File: config.mk
export PLATFORM = ihp-sg13g2
export DESIGN_NAME = muldiv_ctrl
export DESIGN_NICKNAME = d
export VERILOG_FILES = /design/src/rtl/muldiv_pkg.sv /design/src/rtl/muldiv_datapath.sv /design/src/rtl/muldiv_ctrl.sv
export SDC_FILE = /design/constraint.sdc
export NUM_CORES = 1
export LEC_CHECK = 0
export BUFFER_PORTS_ARGS = -buffer_cell sg13g2_buf_2
export CAP_MARGIN = 25
export CORE_MARGIN = 24
export CORE_UTILIZATION = 40
export DETAILED_ROUTE_END_ITERATION = 12
export HOLD_SLACK_MARGIN = 0.15
export PLACE_DENSITY = 0.63
export SETUP_SLACK_MARGIN = 0.4
export SYNTH_ARGS = -nofsm -noshare
export SYNTH_HDL_FRONTEND = slang
export SYNTH_SLANG_ARGS = --single-unit
File: constraint.sdc
create_clock -name clk -period 6.5 [get_ports clk]
set_clock_uncertainty 0.15 [all_clocks]
set_input_delay 1.3 -clock clk [delete_from_list [all_inputs] [get_ports clk]]
set_output_delay 1.3 -clock clk [all_outputs]
set_load 0.02 [all_outputs]
File: src/rtl/muldiv_pkg.sv
// Shared encodings and helpers for the multiply/divide controller.
// Operation codes follow the EX-stage funct decode: bit 1 selects divide, bit 0 selects unsigned.
package muldiv_pkg;

    localparam logic [1:0] OP_MULT  = 2'b00;
    localparam logic [1:0] OP_MULTU = 2'b01;
    localparam logic [1:0] OP_DIV   = 2'b10;
    localparam logic [1:0] OP_DIVU  = 2'b11;

    typedef enum logic [1:0] {
        IDLE = 2'd0,
        RUN  = 2'd1,
        FIX  = 2'd2
    } state_t;

    localparam int DEF_WIDTH = 32;
    localparam int CNT_W     = $clog2(DEF_WIDTH);

    function automatic int cnt_width(input int w);
        return (w > 1) ? $clog2(w) : 1;
    endfunction

    function automatic logic is_div(input logic [1:0] op);
        return op[1];
    endfunction

    function automatic logic is_signed_op(input logic [1:0] op);
        return ~op[0];
    endfunction

endpackage

File: src/rtl/muldiv_datapath.sv
// Radix-2 shift-add multiply / restoring divide on magnitudes, with sign fix-up at the output.
// One WIDTH+1-bit adder (plus carry) is shared by both operations.
module muldiv_datapath
    import muldiv_pkg::*;
#(
    parameter int WIDTH = 32
) (
    input  logic             clk,
    input  logic             reset,
    input  logic             load,
    input  logic             step,
    input  logic [1:0]       op,
    input  logic [WIDTH-1:0] a,
    input  logic [WIDTH-1:0] b,
    output logic [WIDTH-1:0] res_hi,
    output logic [WIDTH-1:0] res_lo
);

    logic [2*WIDTH-1:0] acc;
    logic [WIDTH-1:0]   opb;
    logic               div_mode;
    logic               neg_main;
    logic               neg_rem;

    logic               sign_a;
    logic               sign_b;
    logic [WIDTH-1:0]   mag_a;
    logic [WIDTH-1:0]   mag_b;

    logic [WIDTH:0]     rem_shift;
    logic [WIDTH:0]     add_a;
    logic [WIDTH:0]     add_b;
    logic [WIDTH+1:0]   sum;
    logic               no_borrow;
    logic [2*WIDTH-1:0] acc_neg;

    always_comb begin
        sign_a = is_signed_op(op) & a[WIDTH-1];
        sign_b = is_signed_op(op) & b[WIDTH-1];
        mag_a  = sign_a ? (-a) : a;
        mag_b  = sign_b ? (-b) : b;
    end

    // Divide subtracts via ~d + 1; the carry out of bit WIDTH+1 means no borrow.
    always_comb begin
        rem_shift = {acc[2*WIDTH-1:WIDTH], acc[WIDTH-1]};
        add_a     = div_mode ? rem_shift : {1'b0, acc[2*WIDTH-1:WIDTH]};
        add_b     = div_mode ? ~{1'b0, opb} : (acc[0] ? {1'b0, opb} : '0);
        sum       = {1'b0, add_a} + {1'b0, add_b} + {{(WIDTH+1){1'b0}}, div_mode};
        no_borrow = sum[WIDTH+1];
    end

    always_ff @(posedge clk or negedge reset) begin
        if (!reset) begin
            acc      <= '0;
            opb      <= '0;
            div_mode <= 1'b0;
            neg_main <= 1'b0;
            neg_rem  <= 1'b0;
        end else if (load) begin
            acc      <= {{WIDTH{1'b0}}, mag_a};
            opb      <= mag_b;
            div_mode <= is_div(op);
            neg_main <= sign_a ^ sign_b;
            neg_rem  <= is_div(op) & sign_a;
        end else if (step) begin
            if (div_mode)
                acc <= {(no_borrow ? sum[WIDTH-1:0] : rem_shift[WIDTH-1:0]),
                        acc[WIDTH-2:0], no_borrow};
            else
                acc <= {sum[WIDTH:0], acc[WIDTH-1:1]};
        end
    end

    // Remainder keeps the dividend's sign; quotient/product flip when operand signs differ.
    always_comb begin
        acc_neg = -acc;
        if (div_mode) begin
            res_lo = neg_main ? (-acc[WIDTH-1:0]) : acc[WIDTH-1:0];
            res_hi = neg_rem ? (-acc[2*WIDTH-1:WIDTH]) : acc[2*WIDTH-1:WIDTH];
        end else begin
            res_lo = neg_main ? acc_neg[WIDTH-1:0] : acc[WIDTH-1:0];
            res_hi = neg_main ? acc_neg[2*WIDTH-1:WIDTH] : acc[2*WIDTH-1:WIDTH];
        end
    end

endmodule

File: src/rtl/muldiv_ctrl.sv
// EX-stage multiply/divide sequencer: owns HI/LO, runs WIDTH datapath steps plus one fix-up
// cycle, and raises busy as a stall request while an operation is in flight.
module muldiv_ctrl
    import muldiv_pkg::*;
#(
    parameter int WIDTH = 32
) (
    input  logic             clk,
    input  logic             reset,
    input  logic             start,
    input  logic [1:0]       op,
    input  logic [WIDTH-1:0] a,
    input  logic [WIDTH-1:0] b,
    input  logic             flush,
    input  logic             hi_we,
    input  logic             lo_we,
    input  logic [WIDTH-1:0] wdata,
    output logic             busy,
    output logic             div_zero,
    output logic [WIDTH-1:0] hi,
    output logic [WIDTH-1:0] lo
);

    localparam int CW = cnt_width(WIDTH);

    state_t           state;
    logic [CW-1:0]    cnt;
    logic             div_by_zero;
    logic             load;
    logic             step;
    logic [WIDTH-1:0] res_hi;
    logic [WIDTH-1:0] res_lo;

    always_comb begin
        div_by_zero = start && is_div(op) && (b == '0);
        load        = (state == IDLE) && start && !div_by_zero;
        step        = (state == RUN) && !flush;
    end

    muldiv_datapath #(.WIDTH(WIDTH)) u_datapath (
        .clk    (clk),
        .reset  (reset),
        .load   (load),
        .step   (step),
        .op     (op),
        .a      (a),
        .b      (b),
        .res_hi (res_hi),
        .res_lo (res_lo)
    );

    always_ff @(posedge clk or negedge reset) begin
        if (!reset) begin
            state    <= IDLE;
            cnt      <= '0;
            busy     <= 1'b0;
            div_zero <= 1'b0;
            hi       <= '0;
            lo       <= '0;
        end else begin
            div_zero <= 1'b0;
            case (state)
                IDLE: begin
                    // A start in the same cycle as mthi/mtlo takes priority and drops the write.
                    if (start) begin
                        if (div_by_zero) begin
                            div_zero <= 1'b1;
                        end else begin
                            state <= RUN;
                            cnt   <= CW'(WIDTH - 1);
                            busy  <= 1'b1;
                        end
                    end else begin
                        if (hi_we) hi <= wdata;
                        if (lo_we) lo <= wdata;
                    end
                end
                RUN: begin
                    if (flush) begin
                        state <= IDLE;
                        busy  <= 1'b0;
                    end else if (cnt == '0) begin
                        state <= FIX;
                    end else begin
                        cnt <= cnt - CW'(1);
                    end
                end
                FIX: begin
                    state <= IDLE;
                    busy  <= 1'b0;
                    if (!flush) begin
                        hi <= res_hi;
                        lo <= res_lo;
                    end
                end
                default: begin
                    state <= IDLE;
                    busy  <= 1'b0;
                end
            endcase
        end
    end

endmodule

# ---- Word-level counts from Yosys, hierarchy flattened
# Cells that the tools add are included.
dict set report classes {
  n_reduce_logical 18
  muxes 40
  bitwise 6
  n_addsub 8
  eq_ne 12
}
# cell count
set op_table {}
lappend op_table {{$mux W32} 16}
lappend op_table {{$mux W64} 3}
lappend op_table {{$neg A32 Y32} 4}
lappend op_table {{$pmux W32 S2} 2}
lappend op_table {{$mux W33} 2}
lappend op_table {{$neg A64 Y64} 1}
lappend op_table {{$add A33 B33 Y34} 1}
lappend op_table {{$add A34 B1 Y34} 1}
lappend op_table {{$not A32 Y33} 1}
lappend op_table {{$logic_not A32 Y1} 1}
lappend op_table {{$mux W5} 4}
lappend op_table {{$ne A2 B2 Y1 const B} 9}
lappend op_table {{$pmux W5 S2} 1}
lappend op_table {{$mux W2} 4}
lappend op_table {{$reduce_and A4 Y1} 2}
lappend op_table {{$mux W1} 6}
lappend op_table {{$reduce_and A3 Y1} 2}
lappend op_table {{$reduce_bool A2 Y1} 3}
lappend op_table {{$logic_and A1 B1 Y1} 5}
lappend op_table {{$logic_not A5 Y1} 1}
lappend op_table {{$reduce_and A5 Y1} 1}
lappend op_table {{$sub A5 B1 Y5 const B} 1}
lappend op_table {{$pmux W2 S2} 1}
lappend op_table {{$and A1 B1 Y1} 3}
lappend op_table {{8 further kinds} 9}
dict set report word_totals {
  wordCells 95
  inputBits 104
  regBits 172
}

# ---- Longest topological paths before layout
# Gate-level depths: netlist of run 1.
dict set report depth {
  ltp_word 8
  mapped_depth 20
  ltp_nobuf 11
}

# ---- Modules after synthesis
# A second synthesis of run 1 with hierarchy kept.
dict set report unflattened {
  cells_unflattened 2088
  area_unflattened_um2 28412.0
}
# mod n_inst cells_each area_each_um2 seq_area_each_um2
set modules_own_cells {}
lappend modules_own_cells {muldiv_datapath 1 1789 21397.6 4849.9}
lappend modules_own_cells {muldiv_ctrl 1 299 7014.4 3576.2}

# ---- Worst setup path before layout of run 1
# OpenSTA, ideal clock, no wires.
dict set report synth_path {
  path_type {input to register}
  from {input port a[0]}
  to {register u_datapath.acc[29]}
  path_stages 15
  path_slack_ns 3.134
  required_ns 6.211
  arrival_ns 3.077
  cell_sequence {buf_2 nor4_2 nand4_1 buf_2 or4_1 buf_1 nor3_2 nor2b_1 nand3_1 buf_1 or3_1 nor4_2 a21oi_1 xnor2_1 a221oi_1}
}
dict set report synth_between {
  elab_chain_len 3
}
# element line_no
set synth_lines {}
lappend synth_lines {{start: declaration} muldiv_ctrl.sv:12} ;# input logic [WIDTH-1:0] a,
lappend synth_lines {{$neg A32 Y32} muldiv_datapath.sv:40} ;# mag_a = sign_a ? (-a) : a;
lappend synth_lines {{$mux W32} muldiv_datapath.sv:40}
lappend synth_lines {{$mux W64} muldiv_datapath.sv:60} ;# end else if (load) begin
lappend synth_lines {{end signal: assignment} muldiv_datapath.sv:61} ;# acc <= {{WIDTH{1'b0}}, mag_a};
lappend synth_lines {{end signal: assignment} muldiv_datapath.sv:68} ;# acc <= {(no_borrow ? sum[WIDTH-1:0] : rem_shift[WIDTH-1:0]),
lappend synth_lines {{end signal: assignment} muldiv_datapath.sv:71} ;# acc <= {sum[WIDTH:0], acc[WIDTH-1:1]};
lappend synth_lines {{end: declaration} muldiv_datapath.sv:19} ;# logic [2*WIDTH-1:0] acc;
# No other way between the ends.
# A chain may end at the register's enable or synchronous reset.

# ---- Worst setup path in the final report of run 1
dict set report layout_path {
  from {register u_datapath.div_mode}
  to {register u_datapath.acc[40]}
}
dict set report layout_between {
  elab_chain_len 7
}
# element line_no
set layout_lines {}
lappend layout_lines {{start: declaration} muldiv_datapath.sv:21} ;# logic div_mode;
lappend layout_lines {{start signal: assignment} muldiv_datapath.sv:63} ;# div_mode <= is_div(op);
lappend layout_lines {{$mux W33, on equally long branches} {muldiv_datapath.sv:47, muldiv_datapath.sv:48}}
lappend layout_lines {{$add A33 B33 Y34} muldiv_datapath.sv:49} ;# sum = {1'b0, add_a} + {1'b0, add_b} + {{(WIDTH+1){1'b0}}, div_mode};
lappend layout_lines {{$add A34 B1 Y34} muldiv_datapath.sv:49}
lappend layout_lines {{$mux W32} muldiv_datapath.sv:68}
lappend layout_lines {{$mux W64 (*)} muldiv_datapath.sv:67} ;# if (div_mode)
lappend layout_lines {{$mux W64 (*)} muldiv_datapath.sv:66} ;# end else if (step) begin
lappend layout_lines {{$mux W64 (*)} muldiv_datapath.sv:60}
# Every way passes the cells marked *; elsewhere a longest branch is shown, timed or not. The select of a mux whose other input is x is not followed.

==> impl_metrics.ini, run 1 <==
[outcome]
status = complete, but fails checks
violations = fanout limit

[drt]
wl_per_cell_um = 31.4
wl_metal4_um = 3500
avgViaCountPerCell = 6.70
route.antenna.remaining_nets = 0
metal2Wirelength_um = 35300
vias = 15100
drc_errors = 0
drt_wl_total_um = 71000
drt_iter0_markers = 1051
routed-wl-metal3_um = 32100
first_pass_iters = 5

[sta]
finalMaxSlewViolations = 0
min_period_ns = 4.04
max_slew_margin_pct = 78.2
hold_violations = 0
setup_viol = 0
rsz0062_at_grt = false
fin_tns_setup_ns = 0
fmax_ghz = 0.248
drv_fanout = 1
worst_slew_pin_slew_ns = 0.547
fin_ws_ns = 2.46
fin_crit_sh_pct = 62.2

[logic_synthesis]
ys_warn_count = 1
syn_nets = 2191
yosys_register_bits = 172
ys.flop_type = dfrbpq_1
yosysSeqAreaShare_pct = 31.0
netlist-cell-type-count = 35
synth.cell_area_um2 = 27200
postSynthAreaPerCell_um2 = 13.0
synthCells = 2087

[layout]
drive_gt1_share_pct = 10.0
final_cell_mix = o21ai_1, nand2_1, buf_1
final_area_um2 = 29600
fin_nets = 2355
final_core_util_pct = 44.1
syn2layout_area_growth_pct = 8.73
final-seq-area_um2 = 8430
antennaDiodeCount = 0
final_common_cell = o21ai_1
fillers = 4190
multi_input_comb_area_um2 = 16000

[setup_path]
startpoint_type = register
cp-end-kind = register
critPathKind = reg -> reg
worst-path-max-fanout = 8
worstPathArrival_ns = 4.15
cp.required_ns = 6.61

[placement]
gp_congestion = 0.493
hpwlAfterDp_um = 58200
pre_cts_ws_ns = 2.25
portBuffers = 169
placed_area_um2 = 27800

[clock_tree]
cts_setup_buffers = 0
clock_tree.htree_level_count = 5
ctsRootBufferMaster = buf_8
cts_tree = built
cts.sinks = 172
clk_path_buf_depth = 3
numCtsBuffers = 49
path_clk_slew_ns = 0.03
worstSkewPairLatency_ns = 0.38

[global_routing]
grt_usage_pct = 9.54
grt_remaining_overflow = 0
grt_pass1_vias = 14700
grt_max_degree = 17
grt_pass1_wl_um = 105000
antenna_found_initial = 0

[die]
die_area_um2 = 95300
nWellTaps = 0
core_um2 = 67000
rows = 68
die_h_um = 309
start_util_pct = 40.6
ios = 170
chipWidth_um = 309

[pwr]
total_power_mw = 5.34
leakage_nw = 2480
vdd_ir_drop_max_mv = 5.09
power_density_nw_per_um2 = 181

[min_path]
hp-class = reg -> reg

[run]
drv_cap = 0
-- registers in the layout, summed over array words and instances, names as in the netlist --
signal / count
cnt: 5
state: 2
u_datapath.neg_main: 1
u_datapath.acc: 64
u_datapath.neg_rem: 1
div_zero: 1
u_datapath.opb: 32
hi: 32
lo: 32
busy: 1
u_datapath.div_mode: 1
-- Yosys cell counts, types with 2 or more instances --
master    number  area share (%)
a21oi_2        2            0.11
or3_1          8            0.37
nand4_1       18            0.72
nand3_1       79             2.6
a221oi_1      47             2.5
nor2b_1       37             1.2
nor4_2         4            0.32
o21ai_1      243             8.1
a21o_1        40             1.9
or2_1         31             1.0
a21oi_1      156             5.2
nor3_1        42             1.4
dfrbpq_1     172              31
nor2_1       162             4.3
and2_1        49             1.6
xnor2_1      117             6.2
inv_1         66             1.3
or4_1          5            0.27
mux2_1        57             3.8
nand3b_1      36             1.7
buf_16         3            0.50
buf_8          9            0.78
and4_1         5            0.27
xor2_1        57             3.0
a22oi_1       52             2.1
buf_2         55             1.8
nand2b_1      87             2.9
buf_4         11            0.59
nand2_1      209             5.6
buf_1        193             5.2
nor4_1        19            0.76
and3_1        13            0.61
-- critical path: stages (launching register included) --
cell      delay [ns]
dfrbpq_1        0.20
buf_1           0.17
nor2b_1         0.17
buf_1           0.20
nand3_1         0.07
and4_1          0.24
or2_1           0.13
a221oi_1        0.19
a22oi_1         0.29
o21ai_1         0.21
or2_1           0.19
a221oi_1        0.48
buf_1           0.26
buf_1           0.15
buf_1           0.16
buf_1           0.17
buf_1           0.17
mux2_1          0.19
a21o_1          0.13
-- per-layer routing --
layer,vias up,GRT usage (%),part of all wire [%]
Metal3,531,15.7,45
Metal1,7504,-,-
Metal5,-,0,0.030
Metal2,7101,23.1,50
Metal4,2,0.113,4.9
-- area by class of cell --
class / count / area share, %
Sequential cell: 172 / 28.5
Clock inverter: 12 / 0.221
Timing Repair Buffer: 384 / 10.9
Inverter: 67 / 1.24
Clock buffer: 49 / 5.09
Multi-Input combinational cell: 1577 / 54.1
-- repair_timing --
action / CTS / global route
gates resized for setup: 0 / 0
endpoints found under the setup margin: 0 / 0
hold buffers: 13 / 0
endpoints found under the hold margin: 13 / 0
-- where the power goes --
part | internal [mW] | switching [mW] | total (mW)
combinational | 0.845 | 1.28 | 2.13
clock | 0.736 | 0.372 | 1.11
sequential | 1.83 | 0.272 | 2.10
-- through the flow --
stage          std cells  hold slack, ns
2_1_floorplan       2087           0.137
3_3_place_gp        2187           0.122
3_5_place_dp        2187           0.127
4_1_cts             2261           0.150
5_1_grt             2261           0.170
6_report            2261           0.145
-- logic make-up (layout without fill, tap and decap cells) --
family                 after synthesis  after routing  synth area share (%)
flip-flops                         172            172                  31.0
buffers and inverters              338            512                  10.2
XOR/XNOR                           174            174                  9.29
AO/OA/AOI/OAI                      540            540                  19.9
multiplexers                        57             57                  3.80
AND/OR/NAND/NOR                    806            806                  25.8
-- final timing paths --
path	start	endpoint	slack, ns	cells past startpoint
worst max register to register	u_datapath.div_mode	u_datapath.acc[40]	2.46	18
worst min-delay path	hi[22]	hi[22]	0.14	2
max in group asynchronous	reset	u_datapath.acc[27]	3.88	6
worst max-delay path	u_datapath.div_mode	u_datapath.acc[40]	2.46	18
worst min register to register	hi[22]	hi[22]	0.14	2
min in group asynchronous	reset	hi[28]	1.19	2
No activity file was read; power rests on OpenSTA's default activity.
==> run 2, diff against run 1 <==
Settings changed: PLACE_DENSITY 0.63 to 0.65.
Clock period 6.5 ns to 3.2 ns, I/O delays scaled along.
==> run 2 against run 1 <==
  * The run still ends with fanout limit unresolved
  * Sequential share of layout area down 0.51 points
  * Final area up 1.9%
  * Flip-flop and latch count unchanged
  * Global-route usage up 0.20 points
  * Count of clock-buffer cells in the layout unchanged
  * Largest cell class unchanged
==> impl_metrics.ini, run 2 (synthesis gave the netlist of run 1 again) <==
[die]
ios = 170
die_area_um2 = 95300
rows = 68
start_util_pct = 40.6
core_um2 = 67000
nWellTaps = 0
die_h_um = 309
chipWidth_um = 309

[drt]
first_pass_iters = 5
route.antenna.remaining_nets = 0
routed-wl-metal3_um = 32500
drt_iter0_markers = 1014
drt_wl_total_um = 72300
wl_metal4_um = 3660
metal2Wirelength_um = 36100
avgViaCountPerCell = 6.64
drc_errors = 0
vias = 15400
wl_per_cell_um = 31.2

[sta]
fin_tns_setup_ns = 0
min_period_ns = 2.65
worst_slew_pin_slew_ns = 0.486
drv_fanout = 1
max_slew_margin_pct = 80.6
hold_violations = 0
setup_viol = 0
rsz0062_at_grt = false
fin_crit_sh_pct = 82.9
finalMaxSlewViolations = 0
fmax_ghz = 0.377

[clock_tree]
numCtsBuffers = 49
cts_tree = built
clock_tree.htree_level_count = 5
worstSkewPairLatency_ns = 0.38
ctsRootBufferMaster = buf_8
path_clk_slew_ns = 0.03
clk_path_buf_depth = 3
cts.sinks = 172

[setup_path]
r2r_end = u_datapath.acc[34]
critPathKind = reg -> reg
cp_slowest_stage_delay_ns = 0.21
path_delay_family = compound AO/OA/AOI/OAI gates
cp.required_ns = 3.31
worstPathArrival_ns = 2.76
worst-path-buf-inv = 7
worstSetupPathDepth = 18
ff2ff_setup_slack_ns = 0.55
startpoint_type = register
r2r.worst_path.cells = 18
worst-path-max-fanout = 8
cp_cell_sequence = buf_8 -> buf_8 -> buf_2 -> nand2_1 -> o21ai_1 -> nor3_2 -> and2_1 -> a221oi_1 -> buf_2 -> a22oi_1 -> buf_4 -> o21ai_1 -> a21o_1 -> a221oi_1 -> buf_2 -> buf_2 -> mux2_1 -> a21o_1
cp-end-kind = register
slowest_stage = dfrbpq_2
r2r_start = u_datapath.acc[0]
critical_path.most_common_cell = buf_2

[outcome]
status = complete, but fails checks
violations = fanout limit

[run]
drv_cap = 0

[placement]
hpwlAfterDp_um = 59400
portBuffers = 169
gp_congestion = 0.497
dp_cells = 2220

[global_routing]
antenna_found_initial = 0
grt_remaining_overflow = 0
grt_max_degree = 17
grt_pass1_vias = 15000
grt_pass1_wl_um = 108000
grt_usage_pct = 9.74

[layout]
final_common_cell = o21ai_1
largest_register_ffs = 64
fillers = 4181
fin_nets = 2408
syn2layout_area_growth_pct = 10.7
top_register = u_datapath.acc
antennaDiodeCount = 0
drive_gt1_share_pct = 11.9
layoutNonFillerInstCount = 2314
final_cell_mix = o21ai_1, buf_1, nand2_1

[min_path]
min_path_cells = 2
hold-path-endpoint = lo[14]
hold_path_startpoint = lo[14]
hp-class = reg -> reg

[pwr]
leakage_nw = 2450
power_density_nw_per_um2 = 366
vdd_ir_drop_max_mv = 7.89
-- run 2: changes by cell type in the layout (fill, tap and decap cells not counted), moves of 2 or more --
cell           change
a21oi_1            -2
a21oi_2            +2
buf_1             +14
buf_2             +32
buf_4              +6
buf_8              +3
dfrbpq_1           -2
dfrbpq_2           +2
dlygate4sd3_1      -2
nand2_1            -2
nand2_2            +2
-- run 2: worst max path at each step --
stage | start | end | slack, ns
after global placement | b[0] | u_datapath.opb[11] | 0.24
final | u_datapath.acc[0] | u_datapath.acc[34] | 0.55
after floorplan | a[0] | u_datapath.acc[29] | 0.49
after CTS | u_datapath.div_mode | u_datapath.acc[47] | 0.42
after detailed placement | b[0] | u_datapath.acc[39] | 0.13
after global routing | b[0] | u_datapath.opb[15] | 0.38
-- run 2: timing repair --
action                                  CTS  global route
gates resized for setup                   5            22
endpoints found under the hold margin    11             0
hold buffers                             11             0
setup buffers                             3            19
pin swaps                                 2            16
endpoints found under the setup margin   28            59
-- run 2: tightest hold or removal path, stage by stage (launching register included) --
cell      delay [ns]
dfrbpq_1        0.18
nand2_1         0.04
o21ai_1         0.04
-- run 2: final cells by class --
cell class,instances,area [um^2],area share (%)
inverters,67,367,1.22
multi-input cells,1577,16000,53.2
clock buffers,49,1500,4.99
clock inverters,12,65.3,0.217
flip-flops and latches,172,8430,28.0
repair buffers,437,3730,12.4
-- run 2: metrics by stage --
step / hold WS, ns / setup WS, ns / total power [mW] / area (um^2) / util, %
after floorplan: 0.137 / 0.494 / 7.33 / 27200 / -
after global placement: 0.124 / 0.236 / 8.51 / 28100 / 42.0
after detailed placement: 0.125 / 0.135 / 8.60 / 28100 / 42.0
after CTS: 0.156 / 0.419 / 10.9 / 29900 / 44.6
after global routing: 0.164 / 0.382 / 11.6 / 30100 / 44.9
final: 0.147 / 0.548 / 11.0 / 30100 / 44.9
-- run 2: where the power goes --
group,internal [mW],switching (mW)
sequential,3.71,0.563
combinational,1.82,2.68
clock,1.50,0.761
total,7.03,4.01
-- run 2: layer usage --
layer   share of wire [%]  GRT usage [%]
Metal4                5.1          0.171
Metal2                 50           23.7
Metal3                 45           15.9
Metal5              0.015              0
==> run 3, diff against run 2 <==
Settings changed: ABC_AREA from default to 1, PLACE_DENSITY 0.65 to 0.63.
Clock period 3.2 ns to 2.72 ns, I/O delays scaled along.
==> run 3 against run 2 <==
  * The flow finishes with violations (fanout limit, setup timing)
  * Via count rose by 3.4%
  * Flip-flop and latch count unchanged
  * Sequential power rose by 9.8%
  * Total power up 17%
  * First-iteration DRC count is 8.0% lower
  * Routed wire length shrank 6.2%
  * Core utilization is 13 points higher
  * Worst hold slack better by 0.0024 ns
  * Sequential share of layout area decreased by 2.7 points
  * Synthesized area shrank 12%
  * Final area rose by 11%
  * Highest routed layer unchanged
==> impl_metrics.ini, run 3 <==
[outcome]
status = complete, but fails checks
violations = fanout limit, setup timing

[setup_path]
r2r.worst_path.cells = 40
critPathKind = in -> reg
critical_path.most_common_cell = buf_1
worst-path-max-fanout = 2
ff2ff_setup_slack_ns = -0.91
cp-end-kind = register
worstPathArrival_ns = 4.28
r2r_start = u_datapath.acc[1]
slowest_stage = or2_1
cp.required_ns = 2.82
startpoint_type = primary input
r2r_end = hi[17]
cp_slowest_stage_delay_ns = 0.14

[sta]
fin_crit_sh_pct = 154
hold_violations = 0
fin_ws_ns = -1.46
max_slew_margin_pct = 75.5
rsz0062_at_grt = true
setup_viol = 145
min_period_ns = 4.18
fmax_ghz = 0.239
worst_slew_pin_slew_ns = 0.613
hold_slack_ns = 0.149
drv_fanout = 1
finalMaxSlewViolations = 0

[global_routing]
grt_pass1_wl_um = 101000
grt_pass1_vias = 15400
grt_usage_pct = 10.0
grt_remaining_overflow = 0
antenna_found_initial = 0
grt_max_degree = 17

[layout]
fin_nets = 2911
antennaDiodeCount = 0
largest_register_ffs = 64
final_cell_mix = buf_1, nand2_1, buf_2
final-seq-area_um2 = 8430
syn2layout_area_growth_pct = 40.3
top_register = u_datapath.acc
final_common_cell = buf_1
final_core_util_pct = 57.5
drive_gt1_share_pct = 17.7
multi_input_comb_area_um2 = 13300
fillers = 3296

[drt]
routed-wl-metal3_um = 31500
wl_per_cell_um = 24.1
wl_metal4_um = 3240
first_pass_iters = 5
route.antenna.remaining_nets = 0
drt_iter0_markers = 933
drc_errors = 0
drt_wl_total_um = 67800
vias = 15900
metal2Wirelength_um = 33100
avgViaCountPerCell = 5.64

[die]
die_h_um = 292
start_util_pct = 41.0
core_um2 = 58100
ios = 170
chipWidth_um = 292
nWellTaps = 0
die_area_um2 = 85200
rows = 63

[logic_synthesis]
synth.most_common_cell = nand2_1
yosysSeqAreaShare_pct = 35.4
netlist-cell-type-count = 33
synthCells = 1964
yosys.area.top_type_share_pct = 35.4
syn_nets = 2068
synth.top_cells.by_count = nand2_1, o21ai_1, inv_1, nor2_1, a21oi_1
yosys_register_bits = 172
postSynthAreaPerCell_um2 = 12.1
yosys.area.top_type = dfrbpq_1
ys_warn_count = 1
synth.area.top_cells = dfrbpq_1, nand2_1, o21ai_1
ys.flop_type = dfrbpq_1
synth.cell_area_um2 = 23800

[placement]
hpwlAfterDp_um = 52100
portBuffers = 169
gp_congestion = 0.575

[clock_tree]
path_clk_slew_ns = 0.03
numCtsBuffers = 49
worstSkewPairLatency_ns = 0.38
clk_path_buf_depth = 3
cts_tree = built
ctsRootBufferMaster = buf_8
clock_tree.htree_level_count = 5
cts.sinks = 172

[pwr]
leakage_nw = 1760
power_density_nw_per_um2 = 388
total_power_mw = 12.9
vdd_ir_drop_max_mv = 15.1

[min_path]
min_path_cells = 2
hp-class = reg -> reg
hold-path-endpoint = u_datapath.opb[7]
hold_path_startpoint = u_datapath.opb[7]

[run]
drv_cap = 0
run 3: changes by cell type in the layout (fill, tap and decap cells not counted), sizes merged, moves of 34 or more:
cell	before	now
a21oi	158	202
buf	475	991
a21o	40	6
and2	49	6
inv	79	229
xnor2	117	55
nand2	209	351
nor2	163	221
mux2	57	2
run 3: report_power, final:
group	internal (mW)	switching (mW)
Combinational	2.45	3.15
Sequential	4.29	0.402
Clock	1.76	0.895
Total	8.50	4.45
run 3: worst max-delay path by stage:
| stage | from | slack, ns | to | depth (start not counted) |
|---|---|---|---|---|
| 6_report | b[2] | -1.46 | u_datapath.opb[19] | 49 |
| 5_1_grt | b[2] | -1.74 | u_datapath.opb[19] | 49 |
| 4_1_cts | b[2] | -0.91 | u_datapath.opb[11] | 52 |
| 3_5_place_dp | b[1] | -1.41 | u_datapath.acc[28] | 41 |
| 3_3_place_gp | b[1] | -1.34 | u_datapath.acc[24] | 41 |
| 2_1_floorplan | b[1] | -0.96 | u_datapath.acc[9] | 40 |
run 3: kinds of logic (layout without fill, tap and decap cells):
logic type | after synthesis | count (layout) | synth area share [%]
compound gates | 504 | 504 | 20.3
xor+xnor | 91 | 91 | 5.55
buf+inv | 371 | 1224 | 10.5
flops | 172 | 172 | 35.4
mux | 2 | 2 | 0.153
simple gates | 824 | 824 | 28.2
run 3: critical path, delay by kind of cell:
| family | cells | cell delay (ns) |
|---|---|---|
| buf+inv | 29 | 1.90 |
| simple gates | 18 | 1.63 |
| xor+xnor | 1 | 0.11 |
| compound gates | 1 | 0.07 |
run 3: metrics by stage:
stage / setup slack (ns) / std cells / setup TNS [ns] / cell area, um^2
finish: -1.46 / 2817 / -165.75 / 33400
global route: -1.74 / 2817 / -215.01 / 33400
CTS: -0.908 / 2763 / -110.19 / 31800
detailed placement: -1.41 / 2522 / -163.89 / 28600
global placement: -1.34 / 2522 / -156.10 / 28600
floorplan: -0.964 / 1964 / -117.06 / 24100
run 3: layer usage:
metal	up-vias	part of all wire (%)	track usage, %
Metal4	2	4.8	0.267
Metal5	-	0.022	0
Metal1	8220	-	-
Metal2	7142	49	23.4
Metal3	518	46	17.1
run 3: cell type report:
| class | instances | area share, % |
|---|---|---|
| Timing Repair Buffer | 946 | 26.3 |
| Clock buffer | 49 | 4.51 |
| Clock inverter | 12 | 0.196 |
| Inverter | 217 | 3.76 |
| Sequential cell | 172 | 25.3 |
| Multi-Input combinational cell | 1421 | 39.9 |
run 3: what timing repair did:
action	4_1_cts	5_1_grt
setup endpoints to repair	149	152
pin swaps	17	63
resized for setup	33	168
hold buffers	4	0
hold endpoints to repair	4	0
setup buffers	176	54
